--- config.mk ---
export PLATFORM = ihp-sg13g2
export DESIGN_NAME = cart_bus_responder
export DESIGN_NICKNAME = d
export VERILOG_FILES = /design/src/rtl/cart_bus_responder.sv
export SDC_FILE = /design/constraint.sdc
export NUM_CORES = 1
export LEC_CHECK = 0
export ABC_AREA = 1
export BUFFER_PORTS_ARGS = -buffer_cell sg13g2_buf_2
export CORE_MARGIN = 35
export CORE_UTILIZATION = 35
export CTS_BUF_LIST = sg13g2_buf_16
export DETAILED_ROUTE_END_ITERATION = 8
export HOLD_SLACK_MARGIN = 0.08
export PLACE_DENSITY = 0.58
export SETUP_SLACK_MARGIN = 0.2
export SYNTH_ARGS = -nofsm -noshare
export SYNTH_HDL_FRONTEND = slang
export SYNTH_SLANG_ARGS = --single-unit
--- constraint.sdc ---
create_clock -name clk -period 1.1 [get_ports clk]
set_input_delay 0.11 -clock clk [delete_from_list [all_inputs] [get_ports clk]]
set_output_delay 0.11 -clock clk [all_outputs]
set_load 0.03 [all_outputs]
--- src/rtl/cart_bus_responder.sv ---
// cart_bus_responder: cartridge-side responder for the header cartridge port.
// Header address and window selects are synchronised, then debounced over
// SETTLE_CYCLES. A byte is fetched from the cartridge ROM over a req/ack port
// and driven back on the header data lines.
// Optional feature: define CART_HIT_COUNT_EN to add the hit_count output, which
// counts acknowledged ROM reads.
module cart_bus_responder #(
    parameter int unsigned SYNC_STAGES   = 2,
    parameter int unsigned SETTLE_CYCLES = 2,
    parameter int unsigned ACK_TIMEOUT   = 15,
    parameter logic [7:0]  IDLE_DATA     = 8'hFF
) (
    input  logic        clk,
    input  logic        rst_L,
    input  logic [13:0] cart_addr,
    input  logic        cart_s4_L,
    input  logic        cart_s5_L,
    output logic [7:0]  cart_data,
    output logic        cart_data_oe,
    output logic [14:0] rom_addr,
    output logic        rom_req,
    input  logic        rom_ack,
    input  logic [7:0]  rom_data,
    output logic        busy,
    output logic        err_timeout
`ifdef CART_HIT_COUNT_EN
    ,
    output logic [15:0] hit_count
`endif
);

    // Key layout: {s4_L, s5_L, addr[13:0]}; both selects idle-high out of reset.
    localparam logic [15:0] SYNC_RST = {1'b1, 1'b1, 14'd0};
    localparam logic [8:0]  SETTLE_N = 9'(SETTLE_CYCLES);
    localparam logic [7:0]  TO_LAST  = 8'(ACK_TIMEOUT - 1);

    typedef enum logic [1:0] {
        ST_IDLE,
        ST_SETTLE,
        ST_FETCH,
        ST_DRIVE
    } state_e;

    logic [SYNC_STAGES-1:0][15:0] sync_q;
    logic [15:0]                  key;
    logic                         sel_valid;
    logic                         key_match;
    logic                         settle_done;

    state_e      state_q;
    logic [15:0] key_q;
    logic [7:0]  settle_cnt_q;
    logic [7:0]  wait_cnt_q;
    logic [7:0]  cart_data_q;
    logic        cart_data_oe_q;
    logic [14:0] rom_addr_q;
    logic        rom_req_q;
    logic        busy_q;
    logic        err_timeout_q;

    // Shift the raw header pins through the synchroniser chain.
    always_ff @(posedge clk or negedge rst_L) begin
        if (!rst_L) begin
            sync_q <= {SYNC_STAGES{SYNC_RST}};
        end else begin
            sync_q <= {sync_q[SYNC_STAGES-2:0], {cart_s4_L, cart_s5_L, cart_addr}};
        end
    end

    assign key         = sync_q[SYNC_STAGES-1];
    // Exactly one window select low; both low is a bus conflict and reads as deselect.
    assign sel_valid   = key[15] ^ key[14];
    assign key_match   = (key == key_q);
    assign settle_done = ({1'b0, settle_cnt_q} + 9'd1) >= SETTLE_N;

    // Main access sequencer: debounce the key, fetch the byte, drive it while the key holds.
    always_ff @(posedge clk or negedge rst_L) begin
        if (!rst_L) begin
            state_q        <= ST_IDLE;
            key_q          <= SYNC_RST;
            settle_cnt_q   <= '0;
            wait_cnt_q     <= '0;
            cart_data_q    <= IDLE_DATA;
            cart_data_oe_q <= 1'b0;
            rom_addr_q     <= '0;
            rom_req_q      <= 1'b0;
            busy_q         <= 1'b0;
            err_timeout_q  <= 1'b0;
        end else begin
            case (state_q)
                ST_IDLE: begin
                    cart_data_oe_q <= 1'b0;
                    cart_data_q    <= IDLE_DATA;
                    if (sel_valid) begin
                        key_q        <= key;
                        settle_cnt_q <= 8'd1;
                        busy_q       <= 1'b1;
                        state_q      <= ST_SETTLE;
                    end
                end
                ST_SETTLE: begin
                    if (!sel_valid) begin
                        busy_q  <= 1'b0;
                        state_q <= ST_IDLE;
                    end else if (!key_match) begin
                        key_q        <= key;
                        settle_cnt_q <= 8'd1;
                    end else if (settle_done) begin
                        // Window bit: 0 selects S4, 1 selects S5 (s5_L low).
                        rom_addr_q <= {~key_q[14], key_q[13:0]};
                        rom_req_q  <= 1'b1;
                        wait_cnt_q <= '0;
                        state_q    <= ST_FETCH;
                    end else begin
                        settle_cnt_q <= settle_cnt_q + 8'd1;
                    end
                end
                ST_FETCH: begin
                    // Key changes here do not abort the fetch; the output enable is
                    // gated by the current key so a stale byte is never driven.
                    if (rom_ack) begin
                        cart_data_q    <= rom_data;
                        cart_data_oe_q <= key_match;
                        rom_req_q      <= 1'b0;
                        busy_q         <= 1'b0;
                        state_q        <= ST_DRIVE;
                    end else if (wait_cnt_q == TO_LAST) begin
                        err_timeout_q  <= 1'b1;
                        cart_data_q    <= IDLE_DATA;
                        cart_data_oe_q <= key_match;
                        rom_req_q      <= 1'b0;
                        busy_q         <= 1'b0;
                        state_q        <= ST_DRIVE;
                    end else begin
                        wait_cnt_q <= wait_cnt_q + 8'd1;
                    end
                end
                ST_DRIVE: begin
                    if (key_match) begin
                        cart_data_oe_q <= 1'b1;
                    end else begin
                        cart_data_oe_q <= 1'b0;
                        cart_data_q    <= IDLE_DATA;
                        if (sel_valid) begin
                            key_q        <= key;
                            settle_cnt_q <= 8'd1;
                            busy_q       <= 1'b1;
                            state_q      <= ST_SETTLE;
                        end else begin
                            state_q <= ST_IDLE;
                        end
                    end
                end
                default: begin
                    state_q <= ST_IDLE;
                end
            endcase
        end
    end

`ifdef CART_HIT_COUNT_EN
    logic [15:0] hit_count_q;

    // Count acknowledged fetches; timeouts leave the count alone, wraps at 16 bits.
    always_ff @(posedge clk or negedge rst_L) begin
        if (!rst_L) begin
            hit_count_q <= '0;
        end else if (state_q == ST_FETCH && rom_ack) begin
            hit_count_q <= hit_count_q + 16'd1;
        end
    end

    assign hit_count = hit_count_q;
`endif

    assign cart_data    = cart_data_q;
    assign cart_data_oe = cart_data_oe_q;
    assign rom_addr     = rom_addr_q;
    assign rom_req      = rom_req_q;
    assign busy         = busy_q;
    assign err_timeout  = err_timeout_q;

endmodule

Yosys cells after proc, flatten, opt, wreduce, memory -nomap -nowiden
Index checks and enable logic that the tools add are counted. Widths: inputs -> output; s select.

Add/subtract/negate cells: 3. Order comparisons: 1. Equality and inequality tests: 18. Mux-type cells: 44. Bitwise logic cells: 3. Reduce and logical (&&, ||, !) cells: 14.

Operators with widths (count): $mux 8 (13); $mux 16 (4); $pmux 16 s3 (1); $pmux 8 s3 (2); $ne 2x2->1 const B (9); $add 8x1->8 const B (2); $eq 16x16->1 (1); $pmux 8 s2 (1); $mux 2 (7); $mux 1 (12); $ne 3x3->1 const B (4); $reduce_and 4->1 (3); $reduce_and 5->1 (2); $add 8x1->9 const B (1); $ge 9x2->1 const B (1); $reduce_and 3->1 (3); $eq 8x4->1 const B (1); $pmux 2 s4 (1); $reduce_and 6->1 (1); $reduce_bool 3->1 (2); $eq 2x2->1 const B (2); $pmux 1 s4 (1); $pmux 1 s3 (1); $eq 2x1->1 const B (1); 6 further kinds (7).

Register bits: 93. Bits of input ports: 27. Output and inout port bits: 27. Word-level logic and storage cells: 95.

Logic depth before layout (Yosys ltp)
Gate-level depths: netlist of run 1.

Depth in word-level cells: 6. Mapped depth: 11. Depth with buffers taken out: 11.

Worst setup path before layout of run 1
No wires, ideal clock.

Path type: register to register. From: register key_q[4]. To: register rom_addr_q[0] (netlist: rom_addr[0]). Setup time: 0.127 ns. Data arrival time: 1.009 ns. Data required time: 0.973 ns. Slack: -0.036 ns. Cell stages (with the launch flop): 10. Path buffers: 1. Period minus slack after synthesis: 1.136 ns. Cells stage by stage: dfrbpq_1 -> xnor2_1 -> nand2_1 -> nor2_1 -> nand2_1 -> nor2_2 -> nand3_1 -> nand2b_1 -> buf_4 -> o21ai_1.

Longest elaborated chain between the ends: 2.

RTL lines: start: declaration (line 51) `logic [15:0] key_q;`; start signal: assignment (line 95) `key_q <= key;`; start signal: assignment (line 106) `key_q <= key;`; start signal: assignment (line 145) `key_q <= key;`; $eq 16x16->1 (line 73) `assign key_match = (key == key_q);`; $reduce_and 4->1 (no line); end signal: assignment (line 110) `rom_addr_q <= {~key_q[14], key_q[13:0]};`; end: declaration (line 56) `logic [14:0] rom_addr_q;`.

No other way between the ends. A chain may end at the register's enable or synchronous reset.

Worst setup path after layout of run 1
From: register settle_cnt_q[0]. To: register settle_cnt_q[0].

Longest elaborated chain between the ends: 5. Elaborated cells on any way between the ends: 11. Classes of those cells: add/sub: 2; order compare: 1; eq/ne: 1; mux: 6; reduce/logical: 1.

RTL lines: start: declaration (line 52) `logic [7:0] settle_cnt_q;`; start signal: assignment (line 115) `settle_cnt_q <= settle_cnt_q + 8'd1;`; parallel branches: the longest is 5 deep, another holds $add 8x1->9.

Parallel ways; which one is timed is not known. The select of a mux whose other input is x is not followed.

==> results.md, run 1 <==
- Outcome: complete, but fails checks
- Violated checks: max-fanout violations, negative setup slack
- First-pass GRT wire length: 20.53 mm
- Layout area overhead: 44.11%
- FF+latch count, synth: 93
- Tightest Pin Transition: ~240 ps
- Min-delay worst type: in -> async
- Mapped cell area: between 0.006 and 0.007 mm²
- Type of origin of the critical path: flip-flop
- Pwr dens: 894.0 mW/mm²
- P_leak: 643.0 nW
- Core Footprint: roughly 0.019 mm²
- Number of global-route vias before repair: between 3000 and 4000
- Hpwl dp: 9.972 mm
- Slew Limit Headroom: 0.9060
- Initial DRC Count: 103
- Routed via count: 3026
- WP data arrival: roughly 1400 ps
- Routed Wire Length: roughly 13 mm
- RSZ-0062 raised after global routing: true
- Syn_area_per_cell: 18.16 µm²
- Number of routed nets with antenna violations: 0
- # Taps: 0
- Die extent in x: ~210 µm
- Row cnt: 36
- Setup TNS: -7054 ps
- Die H: roughly 210 µm
- CP required: 1200 ps
- Nets@finish: between 600 and 700
- Cells after Synth: about 380
- Total Power: approximately 0.0090 W
- IR drop worst, VDD: 0.007049 V
- Pre-antenna DRT Iters: 4
- Worst skew pair latency: 210 ps
- Most frequent cells in the layout: 92 x buf_1, 80 x dfrbpq_1, 69 x nand2_2
- Largest net degree at the start of global routing: 17
- Yosys warns: 1
- Cell Count, Final, Fillers Out: ~590
- Fmax: roughly 0.79 GHz
- Time the worst path needs with I/O delays and setup: 1267 ps
- # diodes: 0
- Final period utilization: 1.152
- CTS buffer count: 17
- Fin. Hold Viols: 0
- Number of H-tree levels: 4
- Register area share after synthesis: 0.6549
- Die ar.: 0.04451 mm²
- Post-layout util: 0.5238
- Root Driver: buf_16
- Share of layout cells above drive strength 1: 0.3283
- Routed wire per std cell: between 20 and 25 µm
- Max Cap Viol: 0
- Max FO, Critical Path: 4
- Drt drc: 0
- Area of the multi-input gates: around 0.0024 mm²
- Synth Flop Type: dfrbpq_1
- Gr ovfl total: 0
- Worst Path Class, Setup: reg -> reg
- Initial antenna violation count: 0
- Setup WS post-layout: -166.7 ps
- Clock slew at reported path FFs: 30 ps
- Gr usage total: 0.03990
- Worst r2r path cells: 11
- CP Capture Type: flip-flop
- Final setup violation count: 60
- Fillers: ~1100
- Inst Count DP: roughly 530
- Via density: between 5 and 6
- Max-fanout violation count: 1
- Syn Nets: 410
- Reg area: ~0.0046 mm²
- TritonCTS clock tree: done
- Clk buf depth: 2
- Port Buf Inserts: 53
- Commonest non-fill, non-tap cell in the layout: buf_1
- IO Count: 54
- Clock sinks: 93
- Initial Util: 0.3635
- Pins Over Slew Limit: 0
- Distinct cells, synth: 23
- GPL Wtd Cong: ~0.50
- Layout Skew: 4.584 ps
## repair_timing
item,CTS,global route
hold buffers,24,0
pin swaps,14,14
setup buffers,13,5
endpoints found under the setup margin,60,61
gates resized for setup,52,57
hold endpoints to repair,24,0
## registers in the layout, summed over array words and instances (netlist names), 2 cells and up
name          cells
rom_addr         15
sync_q           16
state_q           2
key              16
settle_cnt_q      8
key_q            16
cart_data         8
wait_cnt_q        8
## Yosys cell counts (2+ instances only)
cell type,instances,area (µm²)
buf_1,2,14.52
nor2_2,2,21.77
nor2_1,25,181.4
nand2b_1,4,36.29
xnor2_1,18,261.3
nor3_1,8,72.58
o21ai_1,26,235.9
inv_1,44,239.5
nand3_1,30,272.2
nor2b_1,11,99.79
nand2_2,4,43.55
a21oi_1,3,27.22
dfrbpq_1,93,4556
nand2_1,101,733.0
buf_4,4,58.06
## report_power, final
| group | internal (W) | total, W | switching [W] |
|---|---|---|---|
| registers | 0.00479 | 0.00486 | 0.0000756 |
| clock network | 0.00223 | 0.00321 | 0.000977 |
| logic | 0.000424 | 0.000888 | 0.000464 |
## cell type report
| type | instances | area share |
|---|---|---|
| Clock buffer | 17 | 0.07692 |
| Timing Repair Buffer | 194 | 0.2036 |
| Clock inverter | 3 | 0.001629 |
| Multi-Input combinational cell | 239 | 0.2357 |
| Sequential cell | 93 | 0.4568 |
| Inverter | 45 | 0.02534 |
## metal layers
metal	wire, µm	GRT usage	up-vias
Metal5	0	0	-
Metal4	128	0	0
Metal3	5866	0.06598	25
Metal2	7158	0.09657	1307
Metal1	-	-	1694
## cells by family after synthesis
kind of cell | share of synthesized area
flip-flops | 0.6549
buffers and inverters | 0.04591
AND/OR/NAND/NOR | 0.2173
XOR/XNOR | 0.03965
multiplexers | 0.002608
AO/OA/AOI/OAI | 0.03965
## per-stage QoR
stage                     setup WS, ps  hold slack (ps)  area [µm²]
after global placement          -220.9            184.7        8223
after floorplan                 -35.47            142.2        6960
final                           -166.7            116.2       10020
after detailed placement        -247.9            184.2        8223
after CTS                       -163.8            113.8        9716
after global routing            -293.7            126.0       10020
## critical path, cell delays in order, from the launching register on
cell and delay (ps):
dfrbpq_2 190, nand3_1 160, nor2b_2 140, nor2_2 50, nand3_1 110, buf_1 100, buf_2 70, nand3_1 60
buf_1 90, nand2_2 80, buf_1 80, nand2b_1 30
## final timing paths
kind | start | endpoint | slack, ps
min | rst_L | settle_cnt_q[0] | 120
max in group asynchronous | rst_L | sync_q[8] | 540
max | settle_cnt_q[0] | settle_cnt_q[0] | -170
min in group clk | rom_ack | err_timeout | 140
min reg2reg | sync_q[15] | key[15] | 190
max reg2reg | settle_cnt_q[0] | settle_cnt_q[0] | -170
Power figures use the tool's default switching activity.
==> run 2: changes to the inputs <==
--- a/config.mk
+++ b/config.mk
@@ -12,7 +12,7 @@
 export CTS_BUF_LIST = sg13g2_buf_16
 export DETAILED_ROUTE_END_ITERATION = 8
 export HOLD_SLACK_MARGIN = 0.08
-export PLACE_DENSITY = 0.58
+export PLACE_DENSITY = 0.56
 export SETUP_SLACK_MARGIN = 0.2
 export SYNTH_ARGS = -nofsm -noshare
 export SYNTH_HDL_FRONTEND = slang
==> constraint.sdc (replaced) <==
create_clock -name clk -period 1.6 [get_ports clk]
set_input_delay 0.16 -clock clk [delete_from_list [all_inputs] [get_ports clk]]
set_output_delay 0.16 -clock clk [all_outputs]
set_load 0.03 [all_outputs]
==> run 2 against run 1 <==
Effect of this change:
- the run ends with max-fanout violations unresolved
- total power fell by 33%
- final area shrank 11%
- combinational power decreased by 53%
- wire length down 6.1%
- clock power decreased by 31%
- clock skew grew 9.0 ps
- non-clock buffer count is 76 lower
- fmax fell by 4.6%
- first-iteration DRC count up 4.9%
- worst hold slack improved by 41 ps
==> results.md, run 2 (synthesis gave the netlist of run 1 again) <==
- Sequential share of power: 0.560 (was 0.543)
- Row cnt: 36 (unchanged)
- Commonest non-fill, non-tap cell in the layout: nand2_1 (was buf_1)
- Crit Reg-Reg Startpoint: key_q[6] (was settle_cnt_q[0])
- Net Sw Power: 0.0009908 W (was 0.001516 W)
- Crit-path most repeated cell: nor2_2
- Max FO, Critical Path: 8 (was 4)
- Setup TNS: 0 ps (was -7054 ps)
- Die extent in x: 211.0 µm (unchanged)
- Via density: 5.396 (was 5.120)
- # diodes: 0 (unchanged)
- Max stage delay on crit path: 200 ps (was 190 ps)
- Fin. Hold Viols: 0 (unchanged)
- Hold WS: 156.8 ps (was 116.2 ps)
- Routed wire per std cell: 23.99 µm (was 22.26 µm)
- Gr busiest metal: Metal2 (unchanged)
- CP required: 1690 ps (was 1200 ps)
- Die H: 211.0 µm (unchanged)
- Clock power share: 0.370 (was 0.358)
- Routed via count: 2779 (was 3026)
- Setup crit start: key_q[6] (was settle_cnt_q[0])
- Pwr dens: 672.8 mW/mm² (was 894.0 mW/mm²)
- GPL Wtd Cong: 0.4753 (was 0.5038)
- Post-layout util: 0.4663 (was 0.5238)
- Root Driver: buf_16 (unchanged)
- Most frequent cells in the layout: 98 x nand2_1, 80 x dfrbpq_1, 59 x buf_2 (was 92 x buf_1, 80 x dfrbpq_1, 69 x nand2_2)
- Fmax: 0.7528 GHz (was 0.7895 GHz)
- Final period utilization: 0.8303 (was 1.152)
- Number of H-tree levels: 4 (unchanged)
- TritonCTS clock tree: done (unchanged)
- Worst r2r path cells: 10 (was 11)
- Core Footprint: 0.01914 mm² (unchanged)
- CP Capture Type: flip-flop (unchanged)
- WP data arrival: 1420 ps (was 1360 ps)
- Crit path cell chain: xnor2_1 -> nand2_1 -> nor2_2 -> nand2_2 -> nor2_2 -> nand3_1 -> nand2b_1 -> buf_4 -> buf_2 -> o21ai_1 (was nand3_1 -> nor2b_2 -> nor2_2 -> nand3_1 -> buf_1 -> buf_2 -> nand3_1 -> buf_1 -> nand2_2 -> buf_1 -> nand2b_1)
- Inst Count DP: 465 (was 529)
- # Taps: 0 (unchanged)
- Slew Limit Headroom: 0.9105 (was 0.9060)
- P_leak: 692.0 nW (was 643.0 nW)
- Layout area overhead: 28.30% (was 44.11%)
- Type of origin of the critical path: flip-flop (unchanged)
- Worst r2r dst: rom_addr[7] (was settle_cnt_q[0])
- Layout Skew: 13.59 ps (was 4.584 ps)
- Hpwl dp: 9.593 mm (was 9.972 mm)
- IR drop worst, VDD: 0.03208 V (was 0.007049 V)
- Switching part of the total: 0.1650 (was 0.1692)
- Violated checks: max-fanout violations (was max-fanout violations, negative setup slack)
- Gr usage total: 0.03742 (was 0.03990)
- First-pass GRT wire length: 19.01 mm (was 20.53 mm)
- Cell Count, Final, Fillers Out: 515 (was 591)
- Initial antenna violation count: 0 (unchanged)
- Pins Over Slew Limit: 0 (unchanged)
- Metal3 Use GR: 0.05955 (was 0.06598)
- Largest net degree at the start of global routing: 17 (unchanged)
- Number of global-route vias before repair: 2939 (was 3273)
- Share of layout cells above drive strength 1: 0.2078 (was 0.3283)
- Area of the multi-input gates: 0.002099 mm² (was 0.002362 mm²)
- Initial DRC Count: 108 (was 103)
- Tightest Pin Transition: 224.5 ps (was 235.7 ps)
- Slowest-stage cell, CP: dfrbpq_1 (was dfrbpq_2)
- Routed Wire Length: 12.36 mm (was 13.15 mm)
- Final setup violation count: 0 (was 60)
- Reg area: 0.004580 mm² (unchanged)
- Pre-antenna DRT Iters: 4 (unchanged)
- Die ar.: 0.04451 mm² (unchanged)
- Max-fanout violation count: 1 (unchanged)
- Grt Metal2 use: 0.09349 (was 0.09657)
- Worst skew pair latency: 220 ps (was 210 ps)
- Drt drc: 0 (unchanged)
- IO Count: 54 (unchanged)
- P_int: 0.005013 W (was 0.007445 W)
- Outcome: complete, but fails checks (unchanged)
- Port Buf Inserts: 53 (unchanged)
- Nets@finish: 541 (was 617)
- Clk buf depth: 2 (unchanged)
- Min-delay worst type: in -> async (unchanged)
- Gr ovfl total: 0 (unchanged)
- RSZ-0062 raised after global routing: false (was true)
- Number of routed nets with antenna violations: 0 (unchanged)
- Clock sinks: 93 (unchanged)
- Metal4 GRT Util: 0 (unchanged)
- Comb power frac: 0.070 (was 0.099)
- Worst Path Class, Setup: reg -> reg (unchanged)
- Time the worst path needs with I/O delays and setup: 1328 ps (was 1267 ps)
- Initial Util: 0.3635 (unchanged)
- CTS buffer count: 17 (unchanged)
- Max Cap Viol: 0 (unchanged)
- Reg2Reg Setup Slack: 270 ps (was -170 ps)
- Clock slew at reported path FFs: 20 ps (was 30 ps)
- Fillers: 1151 (was 1077)
[run 2: changes by cell type in the layout (fill, tap and decap cells not counted), sizes merged]
cell	delta
buf	-76
[run 2: power by group through the flow]
stage	sequential [W]	combinational, W	clock (W)
2_1_floorplan	0.00338	0.000213	0
3_3_place_gp	0.00337	0.000374	0
3_5_place_dp	0.00338	0.000380	0
4_1_cts	0.00336	0.000417	0.00226
5_1_grt	0.00337	0.000479	0.00235
6_report	0.00336	0.000419	0.00222
[run 2: what timing repair did]
item                                    in CTS  in global routing
resized for setup                            1                 24
hold buffers                                22                  2
hold endpoints to repair                    22                  2
setup buffers                                2                  4
pin swaps                                    0                  3
endpoints found under the setup margin      16                 46
[run 2: final cells by class]
cell class	instances	area share
inverter	45	0.02785
timing repair buffer	118	0.1356
sequential	93	0.5131
clock inverter	3	0.001830
multi-input combinational	239	0.2352
clock buffer	17	0.08640
[run 2: worst max path at each step]
stage                     slack (ps)  cells after the start           end
after floorplan                  460                      9   rom_addr[0]
after global placement           180                     10   rom_addr[3]
after detailed placement         150                      9   rom_addr[7]
after CTS                        210                     11      key_q[9]
after global routing             170                     10  rom_addr[10]
final                            270                     10   rom_addr[7]
[run 2: routing by layer]
| metal | wire (µm) | part of all wire |
|---|---|---|
| Metal4 | 88 | 0.0071 |
| Metal5 | 0 | 0 |
| Metal2 | 6844 | 0.55 |
| Metal3 | 5423 | 0.44 |
[run 2: metrics by stage]
stage / worst slack, ps / cell area, µm² / power [W]
2_1_floorplan: 464.3 / 6956 / 0.003588
3_3_place_gp: 177.3 / 7637 / 0.003748
3_5_place_dp: 147.5 / 7637 / 0.003758
4_1_cts: 214.2 / 8807 / 0.006034
5_1_grt: 167.6 / 8925 / 0.006202
6_report: 271.6 / 8925 / 0.006005
[run 2: critical path, delay by kind of cell (launching register included)]
kind                   cells  cell delay (ps)
AO/OA/AOI/OAI              1               80
XOR/XNOR                   1              100
buffers and inverters      2              210
flip-flops                 1              200
AND/OR/NAND/NOR            6              620
==> run 3: changes to the inputs <==
==> constraint.sdc (replaced) <==
create_clock -name clk -period 1.35 [get_ports clk]
set_input_delay 0.135 -clock clk [delete_from_list [all_inputs] [get_ports clk]]
set_output_delay 0.135 -clock clk [all_outputs]
set_load 0.03 [all_outputs]
==> run 3 against run 2 <==
Effect of this change:
- sequential power up 18%
- largest cell class unchanged
- wire length is 0.71% higher
- via count is 4.4% higher
- the run still ends with max-fanout violations unresolved
- fmax grew 5.1%
- cell count rose by 5.4%
- global-route usage is 0.081 points higher
- critical path depth increased by 3
- critical endpoint is now wait_cnt_q[0]
==> results.md, run 3 (synthesis gave the netlist of run 1 again) <==
- Clock sinks: 93 (unchanged)
- Clock power share: 0.364 (was 0.370)
- Worst r2r dst: wait_cnt_q[0] (was rom_addr[7])
- Gr usage total: 0.03823 (was 0.03742)
- IR drop worst, VDD: 0.01314 V (was 0.03208 V)
- Port Buf Inserts: 53 (unchanged)
- Clk buf depth: 2 (unchanged)
- P_leak: 671.1 nW (was 692.0 nW)
- Total Power: 0.007213 W (was 0.006005 W)
- GPL Wtd Cong: 0.4748 (was 0.4753)
- Die H: 211.0 µm (unchanged)
- Tightest Pin Transition: 248.3 ps (was 224.5 ps)
- Number of H-tree levels: 4 (unchanged)
- CP Capture Type: flip-flop (unchanged)
- Pwr dens: 760.5 mW/mm² (was 672.8 mW/mm²)
- P_int: 0.006008 W (was 0.005013 W)
- Type of origin of the critical path: flip-flop (unchanged)
- CTS buffer count: 17 (unchanged)
- Comb power frac: 0.084 (was 0.070)
- Routed wire per std cell: 22.92 µm (was 23.99 µm)
- Commonest non-fill, non-tap cell in the layout: dfrbpq_1 (was nand2_1)
- Reg area: 0.004590 mm² (was 0.004580 mm²)
- Initial DRC Count: 104 (was 108)
- Outcome: complete, but fails checks (unchanged)
- Nets@finish: 569 (was 541)
- # diodes: 0 (unchanged)
- Time the worst path needs with I/O delays and setup: 1264 ps (was 1328 ps)
- Net Sw Power: 0.001204 W (was 0.0009908 W)
- TritonCTS clock tree: done (unchanged)
- Root Driver: buf_16 (unchanged)
- Number of routed nets with antenna violations: 0 (unchanged)
- Hold path start: rom_ack
- Pre-antenna DRT Iters: 4 (unchanged)
- Worst skew pair latency: 220 ps (about the same)
- Slew Limit Headroom: 0.9010 (was 0.9105)
- Die extent in x: 211.0 µm (unchanged)
- Max stage delay on crit path: 190 ps (was 200 ps)
- Min-delay worst type: in -> reg (was in -> async)
- # Taps: 0 (unchanged)
- Drt drc: 0 (unchanged)
- CP required: 1460 ps (was 1690 ps)
- RSZ-0062 raised after global routing: true (was false)
- Via density: 5.343 (was 5.396)
- Gr ovfl total: 0 (unchanged)
- Violated checks: max-fanout violations (unchanged)
- Share of layout cells above drive strength 1: 0.2947 (was 0.2078)
- First-pass GRT wire length: 19.43 mm (was 19.01 mm)
- Clock slew at reported path FFs: 20 ps (about the same)
- Most frequent cells in the layout: 74 x dfrbpq_1, 72 x nand2_1, 65 x buf_2 (was 98 x nand2_1, 80 x dfrbpq_1, 59 x buf_2)
- Layout area overhead: 36.33% (was 28.30%)
- Fmax: 0.7911 GHz (was 0.7528 GHz)
- Worst Hold Endpoint: err_timeout
- Max Cap Viol: 0 (unchanged)
- Die ar.: 0.04451 mm² (unchanged)
- Max-fanout violation count: 1 (unchanged)
- Layout Skew: 18.44 ps (was 13.59 ps)
- Routed Wire Length: 12.44 mm (was 12.36 mm)
- Worst r2r path cells: 13 (was 10)
- Routed via count: 2901 (was 2779)
- Crit path cell chain: xnor2_1 -> nand2_1 -> nor2_2 -> nand2_2 -> nor2_2 -> nand3_1 -> buf_2 -> nand2_2 -> nand2_2 -> buf_8 -> buf_1 -> nand2_1 -> nand2_1 (was xnor2_1 -> nand2_1 -> nor2_2 -> nand2_2 -> nor2_2 -> nand3_1 -> nand2b_1 -> buf_4 -> buf_2 -> o21ai_1)
- Switching part of the total: 0.1670 (was 0.1650)
- Slowest-stage cell, CP: dfrbpq_2 (was dfrbpq_1)
- Fin. Hold Viols: 0 (unchanged)
- Fillers: 1094 (was 1151)
- Crit Reg-Reg Startpoint: key[13] (was key_q[6])
- Final period utilization: 0.9364 (was 0.8303)
- IO Count: 54 (unchanged)
- Largest net degree at the start of global routing: 17 (unchanged)
- Sequential share of power: 0.552 (was 0.560)
- Area of the multi-input gates: 0.002215 mm² (was 0.002099 mm²)
- Row cnt: 36 (unchanged)
- WP data arrival: 1370 ps (was 1420 ps)
- Initial antenna violation count: 0 (unchanged)
- Hold Crit Depth: 3
- Worst Path Class, Setup: reg -> reg (unchanged)
- Max FO, Critical Path: 8 (unchanged)
- Hpwl dp: 9.219 mm (was 9.593 mm)
- Number of global-route vias before repair: 3056 (was 2939)
- Core Footprint: 0.01914 mm² (unchanged)
- Pins Over Slew Limit: 0 (unchanged)
- Final setup violation count: 0 (unchanged)
- Initial Util: 0.3635 (unchanged)
- Setup TNS: 0 ps (unchanged)
- Reg2Reg Setup Slack: 90 ps (was 270 ps)
[run 3: power by group through the flow]
stage          Combinational, W  Clock, W  Sequential, W
2_1_floorplan          0.000252         0        0.00400
3_3_place_gp           0.000482         0        0.00399
6_report               0.000603   0.00263        0.00398
3_5_place_dp           0.000484         0        0.00400
5_1_grt                0.000676   0.00279        0.00400
4_1_cts                0.000589   0.00269        0.00399
[run 3: final cells by class]
type,count,share of cell area
clock buffer,17,0.08131
clock inverter,3,0.001722
inverter,45,0.02698
multi-input combinational,239,0.2336
sequential,93,0.4840
timing repair buffer,146,0.1724
[run 3: worst max path at each step]
stage / from / to / slack (ps) / cells after the start
after floorplan: key_q[4] / rom_addr[0] / 210 / 9
after global placement: key_q[8] / rom_addr[9] / 70 / 10
after detailed placement: key_q[9] / rom_addr[9] / 40 / 10
after CTS: key_q[13] / rom_addr[10] / 110 / 10
after global routing: wait_cnt_q[0] / wait_cnt_q[7] / -30 / 10
final: key[13] / wait_cnt_q[0] / 90 / 13
[run 3: layer usage]
layer	wire [µm]	GRT usage
Metal5	0	0
Metal4	216	0
Metal3	5560	0.06261
Metal2	6668	0.09330
[run 3: what timing repair did]
item | CTS | global route
endpoints found under the hold margin | 24 | 0
hold buffers | 24 | 0
cloned | 0 | 0
pin swaps | 16 | 15
setup buffers | 9 | 13
endpoints found under the setup margin | 57 | 59
resized for setup | 48 | 29
[run 3: worst max-delay path: cells and delay by family, from the launching register on]
kind	cells	cell delay [ps]
and+or+nand+nor	9	600
xor gates and xnor gates	1	110
buffers and inverters	3	270
DFF	1	190
[run 3: metrics by stage]
stage               instance area [µm²]  setup slack, ps  hold slack (ps)  std cells  utilization
CTS                                9201            106.8            137.9        530       0.4808
floorplan                          6956            214.3            167.2        383            -
detailed placement                 7807            42.85            184.2        477       0.4079
global placement                   7807            70.44            183.8        477       0.4079
global route                       9484           -26.41            97.24        543       0.4955
finish                             9484            85.89            154.0        543       0.4955
